[config.mk]
export PLATFORM = asap7
export DESIGN_NAME = bus_arbiter_flat
export DESIGN_NICKNAME = d
export VERILOG_FILES = /design/src/rtl/bus_arbiter_if.sv /design/src/rtl/bus_arbiter.sv /design/src/flat_wrapper.sv
export SDC_FILE = /design/constraint.sdc
export NUM_CORES = 1
export LEC_CHECK = 0
export BUFFER_PORTS_ARGS = -buffer_cell BUFx3_ASAP7_75t_R
export CORE_ASPECT_RATIO = 0.75
export CORE_UTILIZATION = 47
export CORNER = TC
export CTS_CLUSTER_SIZE = 12
export DETAILED_ROUTE_END_ITERATION = 10
export PLACE_DENSITY = 0.88
export RECOVER_POWER = 50
export SYNTH_ARGS = -nofsm -noshare
export SYNTH_HDL_FRONTEND = slang
export SYNTH_SLANG_ARGS = --single-unit
[constraint.sdc]
# times in ps, capacitances in fF
create_clock -name clk -period 510 [get_ports clk]
set_input_delay 153 -clock clk [delete_from_list [all_inputs] [get_ports clk]]
set_output_delay 153 -clock clk [all_outputs]
set_load 2 [all_outputs]
[src/rtl/bus_arbiter_if.sv]
// rtl/bus_arbiter_if.sv - requester-side and arbiter-side view of the shared CPU bus arbitration signals
interface bus_arbiter_if #(
   parameter int NREQ  = 4,
   parameter int DST_W = 24
);
   logic [NREQ-1:0]       req;
   logic [5*NREQ-1:0]     src_sel;
   logic [DST_W*NREQ-1:0] dst_en;
   logic [NREQ-1:0]       gnt;
   logic [4:0]            bus_sel;
   logic [DST_W-1:0]      ld_en;
   logic                  busy;
   logic                  src_err;

   // master: the requesters; slave: the arbiter itself
   modport master (
      output req, src_sel, dst_en,
      input  gnt, bus_sel, ld_en, busy, src_err
   );

   modport slave (
      input  req, src_sel, dst_en,
      output gnt, bus_sel, ld_en, busy, src_err
   );
endinterface

[src/rtl/bus_arbiter.sv]
// rtl/bus_arbiter.sv - round-robin owner of the 32-bit CPU bus with burst cap and load-enable qualification
module bus_arbiter #(
   parameter int NREQ      = 4,
   parameter int DST_W     = 24,
   parameter int MAX_BURST = 8
) (
   input  logic           clk,
   input  logic           clr,
   bus_arbiter_if.slave   bus
);

   localparam int OW = (NREQ > 1) ? $clog2(NREQ) : 1;
   localparam logic [7:0]    LAST_BEAT  = 8'(MAX_BURST - 1);
   localparam logic [4:0]    SEL_NONE   = 5'h1f;
   localparam logic [4:0]    SEL_MAXLEG = 5'd23;
   localparam logic [OW-1:0] OWNER_LAST = OW'(NREQ - 1);

   typedef enum logic [1:0] {
      IDLE = 2'd0,
      BUSY = 2'd1,
      TURN = 2'd2
   } state_t;

   state_t            state, state_n;
   logic [OW-1:0]     owner, owner_n;
   logic [OW-1:0]     last_owner, last_owner_n;
   logic [7:0]        count, count_n;
   logic [NREQ-1:0]   gnt_q, gnt_n;
   logic              err_q, err_n;

   logic [4:0]        bus_sel_c;
   logic [DST_W-1:0]  ld_en_c;
   logic              busy_c;

   logic              cur_req;
   logic [4:0]        cur_src;
   logic [DST_W-1:0]  cur_dst;
   logic              cur_legal;
   logic [OW:0]       pick;

   // Scan from last_owner+1 upward with wrap; descending loop lets the nearest candidate win.
   function automatic logic [OW:0] rr_pick(input logic [NREQ-1:0] r, input logic [OW-1:0] last);
      logic [OW:0] res;
      int          idx;
      res = '0;
      for (int k = NREQ; k >= 1; k--) begin
         idx = (int'(last) + k) % NREQ;
         if (r[idx]) res = {1'b1, OW'(idx)};
      end
      return res;
   endfunction

   assign pick      = rr_pick(bus.req, last_owner);
   assign cur_req   = bus.req[owner];
   assign cur_src   = bus.src_sel[5*int'(owner) +: 5];
   assign cur_dst   = bus.dst_en[DST_W*int'(owner) +: DST_W];
   assign cur_legal = (cur_src <= SEL_MAXLEG);

   always_ff @(posedge clk or posedge clr) begin
      if (clr) begin
         state      <= IDLE;
         owner      <= '0;
         last_owner <= OWNER_LAST;
         count      <= '0;
         gnt_q      <= '0;
         err_q      <= 1'b0;
      end else begin
         state      <= state_n;
         owner      <= owner_n;
         last_owner <= last_owner_n;
         count      <= count_n;
         gnt_q      <= gnt_n;
         err_q      <= err_n;
      end
   end

   always_comb begin
      state_n      = state;
      owner_n      = owner;
      last_owner_n = last_owner;
      count_n      = count;
      gnt_n        = gnt_q;
      err_n        = err_q;
      bus_sel_c    = SEL_NONE;
      ld_en_c      = '0;
      busy_c       = 1'b0;

      case (state)
         IDLE: begin
            if (pick[OW]) begin
               state_n        = BUSY;
               owner_n        = pick[OW-1:0];
               count_n        = '0;
               gnt_n          = '0;
               gnt_n[pick[OW-1:0]] = 1'b1;
            end
         end

         BUSY: begin
            busy_c = 1'b1;
            if (cur_req) begin
               if (cur_legal) begin
                  bus_sel_c = cur_src;
                  ld_en_c   = cur_dst;
               end else begin
                  err_n = 1'b1;
               end
               count_n = count + 8'd1;
            end
            // Release either on a dropped request or after the last permitted beat.
            if (!cur_req || (count == LAST_BEAT)) begin
               state_n      = TURN;
               gnt_n        = '0;
               last_owner_n = owner;
               count_n      = '0;
            end
         end

         TURN: begin
            state_n = IDLE;
         end

         default: begin
            state_n = IDLE;
            gnt_n   = '0;
         end
      endcase
   end

   assign bus.gnt     = gnt_q;
   assign bus.src_err = err_q;
   assign bus.bus_sel = bus_sel_c;
   assign bus.ld_en   = ld_en_c;
   assign bus.busy    = busy_c;

endmodule

[src/flat_wrapper.sv]
// flat-port wrapper written by rule: the top's interface ports become plain ports
module bus_arbiter_flat 
#(
   parameter int NREQ      = 4,
   parameter int DST_W     = 24,
   parameter int MAX_BURST = 8
)
  (clk, clr, bus_req, bus_src_sel, bus_dst_en, bus_gnt, bus_bus_sel, bus_ld_en, bus_busy, bus_src_err);
  bus_arbiter_if #(.NREQ(NREQ), .DST_W(DST_W)) bus_i ();
  input  logic clk;
  input  logic clr;
  input wire logic [$bits(bus_i.req)-1:0] bus_req;
  input wire logic [$bits(bus_i.src_sel)-1:0] bus_src_sel;
  input wire logic [$bits(bus_i.dst_en)-1:0] bus_dst_en;
  output wire logic [$bits(bus_i.gnt)-1:0] bus_gnt;
  output wire logic [$bits(bus_i.bus_sel)-1:0] bus_bus_sel;
  output wire logic [$bits(bus_i.ld_en)-1:0] bus_ld_en;
  output wire logic [$bits(bus_i.busy)-1:0] bus_busy;
  output wire logic [$bits(bus_i.src_err)-1:0] bus_src_err;
  assign bus_i.req = bus_req;
  assign bus_i.src_sel = bus_src_sel;
  assign bus_i.dst_en = bus_dst_en;
  assign bus_gnt = bus_i.gnt;
  assign bus_bus_sel = bus_i.bus_sel;
  assign bus_ld_en = bus_i.ld_en;
  assign bus_busy = bus_i.busy;
  assign bus_src_err = bus_i.src_err;
  bus_arbiter #(.NREQ(NREQ), .DST_W(DST_W), .MAX_BURST(MAX_BURST)) u_core (.clk(clk), .clr(clr), .bus(bus_i));
endmodule
==> impl_metrics.toml, run 1 <==
[drt]
dr_total_vias = 3567
ant_nets = 0
vias_per_cell = 6.58
drt-wirelength-per-cell_um = 1.92
drt_pre_antenna_iters = 4
first_iter_violations = 92
drc = 0
drt_wl_total_um = 1040

[synthesis]
ys_ff_latch = 19
synth_area_per_cell_um2 = 0.108
syn_area_um2 = 34.3
ys_seq_area_share_pct = 21.0
synthAdderAreaFrac_pct = 0
synth_compound_area_share_pct = 34.1
synth_comb_area_leader = "compound AO/OA/AOI/OAI gates"
ys_types = 27
synth_top_area_share_pct = 21.0
yosys.area_share.xor_xnor_pct = 1.87
synth-simple-area-share_pct = 33.0
ys_warn_count = 1
postSynthCellCount = 318
synth_top_area_cell = "DFFASRHQNx1"
synth_area_leaders = "DFFASRHQNx1 (21%), AND2x2 (15%), OA211x2 (14%)"

[timing]
fmax_mhz = 1940
hold_viol = 0
setup_ws_ps = -5.45
slew_violations = 0
skew_ps = 3.85
final-setup-viol-count = 24
fin_crit_ps = 515
tightest_slew_ps = 167
relSlewSlack_pct = 47.7
holdWs_ps = 54.7
final.period_utilization_pct = 101
final.setup.tns_ps = -113
grt_setup_unrepaired = "true"

[min_path]
hold_start = "u_core.bus.src_err"
whs_path_depth = 1
min_to = "u_core.bus.src_err"
hold_class = "flop to flop"

[floorplan]
die_w_um = 11.9
fp.dieArea_um2 = 111
start_util_pct = 47.9
io_pins = 157
fp.dieH_um = 9.40
rows = 27
coreArea_um2 = 71.6

[clock_tree]
cts_buffers = 3
clkSlewWorstSetupHoldPaths_ps = 32
htreeDepth = 1
hold_buffers = 0
cts_buffer_depth = 2
clk_latency_ps = 46
cts_tree = "done"
postCtsSetupBuffers = 0
cts.root.buffer_cell = "BUFx2"
cts_sinks = 19

[power]
leakagePower_uw = 0.0488
p_per_area_nw_per_um2 = 10500
power_uw = 537
vdd_ir_drop_max_mv = 4.12

[outcome]
status = "finished with violations"
violations = "setup timing"

[setup_path]
crit_arrival_ps = 362
r2r_slack_ps = 152
worst_ep_required_time_ps = 357
start_kind = "primary input"
r2r_start = "u_core.owner[1]"
path_class = "primary input to output pin"
cpMostUsedCell = "OA211x2"
cpPeakStageDelay_ps = 49
cp-end-kind = "output pin"
path_max_fanout = 12
reg2reg_depth = 7
r2r_end = "u_core.count[0]"
path_cells = "BUFx6f, NAND2x1, OA211x2, OR4x1, AND3x2, OA211x2, BUFx3"
crit_slowest_cell = "OR4x1"

[place]
dp_hpwl_um = 859
place_congestion = 0.583
placed_cells = 537
portBuffers = 156

[grt]
grt_pass1_wl_um = 1610
overflow = 0
grt_pass1_vias = 3521
grt_max_degree = 53
grt.total_usage_pct = 11.2

[job]
drv_cap = 0

[final_layout]
syn_to_final_growth_pct = 48.6
seq_area_um2 = 7.20
fin_nets = 611
nFillCells = 395
n_antenna_cell = 0
drive_gt1_share_pct = 64.5
final-instance-count-excl-fill = 542
multi_input_comb_area_um2 = 23.9
## cell families after synthesis
logic type | after synthesis
DFF | 19
buffers and inverters | 55
xor gates and xnor gates | 4
other | 1
and+or+nand+nor | 126
AOI/OAI and AO/OA | 113
## per-layer routing
metal  global-route usage [%]  wire length, µm
M4                       5.64              142
M6                          0                0
M2                       22.1              324
M3                       21.1              470
M7                          0                0
M5                       6.55              106
## worst max-delay path: cells and delay by family
| family | cells | cell delay (ps) |
|---|---|---|
| simple gates | 3 | 91 |
| buf+inv | 2 | 32 |
| compound gates | 2 | 84 |
## synth_stat cells
cell / count
AND3x1: 4
AO21x1: 53
XNOR2x2: 3
TIEHIx1: 1
NOR2x1: 3
NOR3x1: 2
OAI22x1: 1
OR3x1: 4
BUFx2: 19
AO32x1: 1
AND5x1: 1
DFFASRHQNx1: 19
BUFx4f: 1
INVx1: 31
OA211x2: 40
BUFx3: 1
AND3x2: 4
OR2x2: 26
OA31x2: 1
AND2x2: 57
OA21x2: 5
BUFx6f: 3
OR4x1: 3
OAI21x1: 12
XOR2x2: 1
NAND2x1: 20
AND4x1: 2
## through the flow
| step | setup slack [ps] | util, % | area [µm²] |
|---|---|---|---|
| floorplan | 22.6 | - | 35.1 |
| global placement | -14.9 | 69.2 | 49.6 |
| detailed placement | -21.1 | 69.2 | 49.6 |
| CTS | -4.41 | 71.0 | 50.8 |
| global route | -9.05 | 71.1 | 51.0 |
| finish | -5.45 | 71.1 | 51.0 |
## layout by cell type (no fill, tap or decap), drive strengths merged
cell       netlist  final
BUF             24    175
AND2            57     57
AO21            53     53
OA211           40     40
INV             31     31
OR2             26     26
NAND2           20     20
DFFASRHQN       19     19
TIEHI            1     19
OAI21           12     12
AND3             8      9
OA21             5      5
OR3              4      4
OR4              3      3
NOR2             3      3
XNOR2            3      3
NOR3             2      2
AND4             2      2
XOR2             1      1
OA31             1      1
OAI22            1      1
AND5             1      1
AO32             1      1
## registers in the layout (all words and copies together), names as in the netlist
| signal | flops |
|---|---|
| u_core.state | 2 |
| u_core.owner | 2 |
| u_core.bus.src_err | 1 |
| u_core.count | 8 |
| u_core.last_owner | 2 |
| u_core.bus.gnt | 4 |
## layout make-up
class                      instances  share of cell area [%]
sequential                        19                    14.1
timing repair buffer             171                    30.9
tap                               54                    3.09
clock buffer                       4                   0.572
tie                               19                    1.63
inverter                          31                    2.69
multi-input combinational        244                    46.9
## power breakdown
group,internal (µW),switching [µW],total [µW]
Clock,8.02,13.2,21.2
Combinational,244,203,447
Sequential,54.4,14.3,68.6
Total,306,231,537
## timing repair
item,in CTS,in global routing
gates cloned,1,0
resized for setup,17,7
pin swaps,1,0
endpoints found under the setup margin,27,29
## worst max-delay path by stage
stage,from,to,slack [ps],cells after the start
floorplan,bus_src_sel[4],bus_ld_en[16],23,6
global placement,bus_src_sel[4],bus_ld_en[23],-15,7
detailed placement,bus_src_sel[4],bus_ld_en[9],-21,7
CTS,bus_src_sel[4],bus_ld_en[2],-4,7
global route,bus_src_sel[14],bus_ld_en[2],-9,7
finish,bus_src_sel[14],bus_ld_en[2],-5,7
No activity file was read; power rests on OpenSTA's default activity.
==> run 2, diff against run 1 <==
--- a/config.mk
+++ b/config.mk
@@ -9,9 +9,10 @@
 export CORE_ASPECT_RATIO = 0.75
 export CORE_UTILIZATION = 47
 export CORNER = TC
+export CTS_BUF_LIST = BUFx4_ASAP7_75t_R BUFx8_ASAP7_75t_R BUFx16f_ASAP7_75t_R
 export CTS_CLUSTER_SIZE = 12
 export DETAILED_ROUTE_END_ITERATION = 10
-export PLACE_DENSITY = 0.88
+export PLACE_DENSITY_LB_ADDON = 0.1
 export RECOVER_POWER = 50
 export SYNTH_ARGS = -nofsm -noshare
 export SYNTH_HDL_FRONTEND = slang
==> run 2 against run 1 <==
Critical path depth is the same. Largest power group unchanged. Flip-flop and latch count is the same. The flow still finishes with violations (setup timing). Setup slack lost 2.3 ps. Sequential power shrank 2%. Clock power grew 22%. Critical endpoint is now bus_ld_en[3]. First-iteration DRC count grew 63%. Worst hold slack gained 0.12 ps. Final cell count grew 1.5%.
==> impl_metrics.toml, run 2 (synthesis results as in run 1) <==
[outcome]
status = "finished with violations"
violations = "setup timing"

[min_path]
min_to = "u_core.bus.src_err"
whs_path_depth = 1
hold_start = "u_core.bus.src_err"
hold_class = "flop to flop"

[setup_path]
path_max_fanout = 7
cp-end-kind = "output pin"
reg2reg_depth = 7
r2r_end = "u_core.count[1]"
path_cells = "BUFx6f, NAND2x1, OA211x2, OR4x2, AND3x4, OA211x2, BUFx3"
r2r_start = "u_core.owner[1]"
crit_slowest_cell = "OR4x2"
start_kind = "primary input"
cpMostUsedCell = "OA211x2"
worst_ep_required_time_ps = 357
cpPeakStageDelay_ps = 58
path_class = "primary input to output pin"
r2r_slack_ps = 188
crit_arrival_ps = 365

[timing]
final.period_utilization_pct = 102
tightest_slew_ps = 165
setup_ws_ps = -7.76
fin_crit_ps = 518
grt_setup_unrepaired = "true"
skew_ps = 3.19
slew_violations = 0
hold_viol = 0
relSlewSlack_pct = 48.5
final-setup-viol-count = 20
fmax_mhz = 1930

[floorplan]
fp.dieH_um = 9.40
rows = 27
io_pins = 157
die_w_um = 11.9
fp.dieArea_um2 = 111
coreArea_um2 = 71.6
start_util_pct = 47.9

[grt]
grt_pass1_vias = 3416
overflow = 0
grt_pass1_wl_um = 1570
grt.total_usage_pct = 10.9
grt_max_degree = 61

[final_layout]
layout_common_cells = "BUFx3 (162), AND2x2 (57), AO21x1 (53)"
syn_to_final_growth_pct = 51.1
n_antenna_cell = 0
fin_nets = 619
multi_input_comb_area_um2 = 24.2
final-instance-count-excl-fill = 550
final_common_cell = "BUFx3"
drive_gt1_share_pct = 65.1
nFillCells = 413
seq_area_um2 = 7.20
largest-register = "u_core.count"
largest_register_ffs = 8

[clock_tree]
cts_sinks = 19
cts_buffer_depth = 2
clk_latency_ps = 53
htreeDepth = 1
cts.root.buffer_cell = "BUFx4"
cts_tree = "done"
cts_buffers = 3
clkSlewWorstSetupHoldPaths_ps = 24

[drt]
drc = 0
first_iter_violations = 150
ant_nets = 0
dr_total_vias = 3581
drt_pre_antenna_iters = 2
drt_wl_total_um = 1020
drt-wirelength-per-cell_um = 1.85
vias_per_cell = 6.51

[power]
vdd_ir_drop_max_mv = 5.47
p_per_area_nw_per_um2 = 10700
leakagePower_uw = 0.0500

[job]
drv_cap = 0

[place]
portBuffers = 156
placed_cells = 540
dpl_worst_slack_ps = -20.8
dp_hpwl_um = 796
place_congestion = 0.572
==> run 2: changes by cell type in the layout (fill, tap and decap cells not counted), moves of 2 or more <==
cell,delta
BUFx3,+9
BUFx2,-5
BUFx4,+3
BUFx4f,-2
==> run 2: what timing repair did <==
item / CTS / global route
gates resized for setup: 15 / 6
setup buffers: 3 / 0
gates cloned: 3 / 0
setup endpoints to repair: 27 / 26
hold buffers: 0 / 0
pin swaps: 19 / 0
==> run 2: where the power goes <==
part | internal (µW) | switching [µW]
combinational | 255 | 207
clock | 11.2 | 14.7
sequential | 54.5 | 12.8
==> run 2: how the worst max path moves through the flow <==
stage / start / endpoint / slack (ps) / cells past startpoint
finish: bus_src_sel[4] / bus_ld_en[3] / -8 / 7
global route: bus_src_sel[13] / bus_ld_en[8] / -11 / 7
CTS: bus_src_sel[13] / bus_ld_en[3] / -6 / 7
detailed placement: bus_src_sel[14] / bus_ld_en[3] / -21 / 7
global placement: bus_src_sel[4] / bus_ld_en[4] / -18 / 7
floorplan: bus_src_sel[4] / bus_ld_en[16] / 23 / 6
==> run 2: per-layer routing <==
metal / global-route usage [%] / vias up / wire (µm)
M7: 0 / - / 0
M6: 0 / 0 / 0
M5: 7.28 / 0 / 112
M4: 5.13 / 92 / 152
M3: 18.0 / 284 / 415
M2: 24.1 / 1781 / 336
M1: - / 1424 / -
==> run 2: stage by stage <==
| stage | TNS, ps | hold WS (ps) | power (µW) | cell area, µm² | util (%) |
|---|---|---|---|---|---|
| 6_report | -111 | 54.9 | 555 | 51.8 | 72.3 |
| 5_1_grt | -199 | 56.1 | 576 | 51.8 | 72.3 |
| 4_1_cts | -82.6 | 55.3 | 550 | 51.6 | 72.0 |
| 3_5_place_dp | -483 | 55.8 | 498 | 49.8 | 69.6 |
| 3_3_place_gp | -410 | 55.7 | 496 | 49.8 | 69.6 |
| 2_1_floorplan | 0 | 53.5 | 407 | 35.1 | - |
==> run 2: worst max-delay path, delay by kind of cell <==
kind / cells / cell delay, ps
simple gates: 3 / 99
compound gates: 2 / 77
buf+inv: 2 / 32
==> run 2: final cells by class <==
cell class,instances,area share (%)
clock buffer,3,0.591
clock inverter,1,0.113
tie,19,1.60
timing repair buffer,177,31.3
tap,54,3.04
sequential,19,13.9
inverter,31,2.62
multi-input combinational,246,46.8
==> run 3, diff against run 2 <==
--- a/config.mk
+++ b/config.mk
@@ -7,6 +7,7 @@
 export LEC_CHECK = 0
 export BUFFER_PORTS_ARGS = -buffer_cell BUFx3_ASAP7_75t_R
 export CORE_ASPECT_RATIO = 0.75
+export CORE_MARGIN = 0.5
 export CORE_UTILIZATION = 47
 export CORNER = TC
 export CTS_BUF_LIST = BUFx4_ASAP7_75t_R BUFx8_ASAP7_75t_R BUFx16f_ASAP7_75t_R
@@ -14,6 +15,7 @@
 export DETAILED_ROUTE_END_ITERATION = 10
 export PLACE_DENSITY_LB_ADDON = 0.1
 export RECOVER_POWER = 50
+export SETUP_SLACK_MARGIN = 40.0
 export SYNTH_ARGS = -nofsm -noshare
 export SYNTH_HDL_FRONTEND = slang
 export SYNTH_SLANG_ARGS = --single-unit
==> run 3 against run 2 <==
The run still ends with setup timing unresolved. Non-clock buffer count grew 7. Register-to-register slack lost 17 ps. Die area shrank 18%. Clock skew grew 0.21 ps. Via count grew 2.5%. Global-route usage grew 1.0 points. Sequential power grew 0.6%. Setup slack gained 2.1 ps. Design area grew 3.0%. Combinational power grew 8.7%. Largest power group unchanged.
==> impl_metrics.toml, run 3 (synthesis results as in run 1) <==
[outcome]
status = "finished with violations"
violations = "setup timing"

[setup_path]
path_class = "primary input to output pin"
cp_num_buf_inv = 2
r2r_end = "u_core.count[4]"
path_max_fanout = 7
cpLargestDelayFamily = "simple AND/OR/NAND/NOR gates"
path_cells = "BUFx12f, NAND2x2, OA211x2, OR4x2, AND3x4, OA211x2, BUFx3"
worst_ep_required_time_ps = 357
cpPeakStageDelay_ps = 57
crit_slowest_cell = "OR4x2"
crit_arrival_ps = 363
r2r_slack_ps = 172
cpMostUsedCell = "OA211x2"
start_kind = "primary input"
reg2reg_depth = 8
cp-end-kind = "output pin"
r2r_start = "u_core.owner[0]"

[drt]
wl_m3_um = 444
vias_per_cell = 6.59
drt_wl_total_um = 1000
ant_nets = 0
wl_m2_um = 365
drc = 0
drt-wirelength-per-cell_um = 1.80
dr_total_vias = 3671
first_iter_violations = 86
drt_pre_antenna_iters = 4
wl_m4_um = 122

[clock_tree]
htreeDepth = 1
cts.root.buffer_cell = "BUFx4"
cts_sinks = 19
clk_latency_ps = 52
clkSlewWorstSetupHoldPaths_ps = 22
cts_tree = "done"
cts_buffers = 3
cts_buffer_depth = 2

[min_path]
hold_class = "flop to flop"
min_to = "u_core.bus.src_err"
whs_path_depth = 1
hold_start = "u_core.bus.src_err"

[floorplan]
coreArea_um2 = 71.3
io_pins = 157
die_w_um = 10.9
fp.dieH_um = 8.40
rows = 27
start_util_pct = 48.1
fp.dieArea_um2 = 91.2

[power]
clkPwrFrac_pct = 4.7
p_seq_share_pct = 11.3
power_uw = 597
intPower_uw = 351
switching_share_pct = 41.2
p_per_area_nw_per_um2 = 11200
vdd_ir_drop_max_mv = 4.07
leakagePower_uw = 0.0520
pwr-share-comb_pct = 84.0
switchingPower_uw = 246

[final_layout]
final_common_cell = "BUFx3"
fin_nets = 626
syn_to_final_growth_pct = 55.7
final-instance-count-excl-fill = 557
largest_register_ffs = 8
final_core_util_pct = 74.9
largest-register = "u_core.count"
n_antenna_cell = 0
layout_common_cells = "BUFx3 (163), AND2x2 (57), AO21x1 (53)"
drive_gt1_share_pct = 66.6

[place]
placed_cells = 532
portBuffers = 156
place_congestion = 0.560
dp_hpwl_um = 694

[grt]
grt.total_usage_pct = 11.9
grt_pass1_vias = 3249
grt_max_degree = 62
overflow = 0
grt_pass1_wl_um = 1420

[timing]
final-setup-viol-count = 19
hold_viol = 0
relSlewSlack_pct = 48.0
tightest_slew_ps = 167
setup_ws_ps = -5.69
holdWs_ps = 56.1
fmax_mhz = 1940
final.setup.tns_ps = -47.1
fin_crit_ps = 516
skew_ps = 3.40
slew_violations = 0
final.period_utilization_pct = 101
grt_setup_unrepaired = "true"

[job]
drv_cap = 0
## run 3: cell type report
| class | count | area [µm²] |
|---|---|---|
| Clock buffer | 4 | 0.408 |
| Sequential cell | 19 | 7.20 |
| Tie cell | 19 | 0.831 |
| Inverter | 31 | 1.39 |
| Timing Repair Buffer | 184 | 17.6 |
| Fill cell | 404 | 17.9 |
| Multi-Input combinational cell | 246 | 24.4 |
| Tap cell | 54 | 1.57 |
## run 3: metal layers
layer	part of all wire (%)	global-route usage, %	vias up
M1	-	-	1438
M2	36	27.4	1859
M3	44	21.7	284
M4	12	4.19	90
M5	6.8	5.23	0
M6	0	0	0
M7	0	0	-
## run 3: per-stage QoR
step                worst slack [ps]  cell area, µm²
CTS                            -4.73            51.0
detailed placement             -8.40            49.4
finish                         -5.69            53.4
global placement               -6.07            49.4
floorplan                       24.4            35.4
global route                   -7.93            53.4
## run 3: power by group through the flow
stage               registers (µW)  logic (µW)  clock network, µW
floorplan                     66.9         346                  0
global placement              69.5         422                  0
detailed placement            69.6         426                  0
CTS                           67.0         447               27.8
global route                  68.4         519               29.2
finish                        67.6         502               27.8
## run 3: timing repair
| action | 4_1_cts | 5_1_grt |
|---|---|---|
| pin swaps | 2 | 8 |
| hold buffers | 0 | 0 |
| setup buffers | 4 | 11 |
| gates resized for setup | 15 | 20 |
| gates cloned | 2 | 4 |
| endpoints found under the setup margin | 29 | 29 |
## run 3: how the worst max path moves through the flow
stage | from | to | slack [ps] | depth (start not counted)
after floorplan | bus_src_sel[14] | bus_ld_en[16] | 24 | 6
after global placement | bus_src_sel[13] | bus_ld_en[1] | -6 | 7
after detailed placement | bus_src_sel[13] | bus_ld_en[1] | -8 | 7
after CTS | bus_src_sel[13] | bus_ld_en[22] | -5 | 7
after global routing | bus_src_sel[14] | bus_ld_en[0] | -8 | 7
final | bus_src_sel[14] | bus_ld_en[1] | -6 | 7
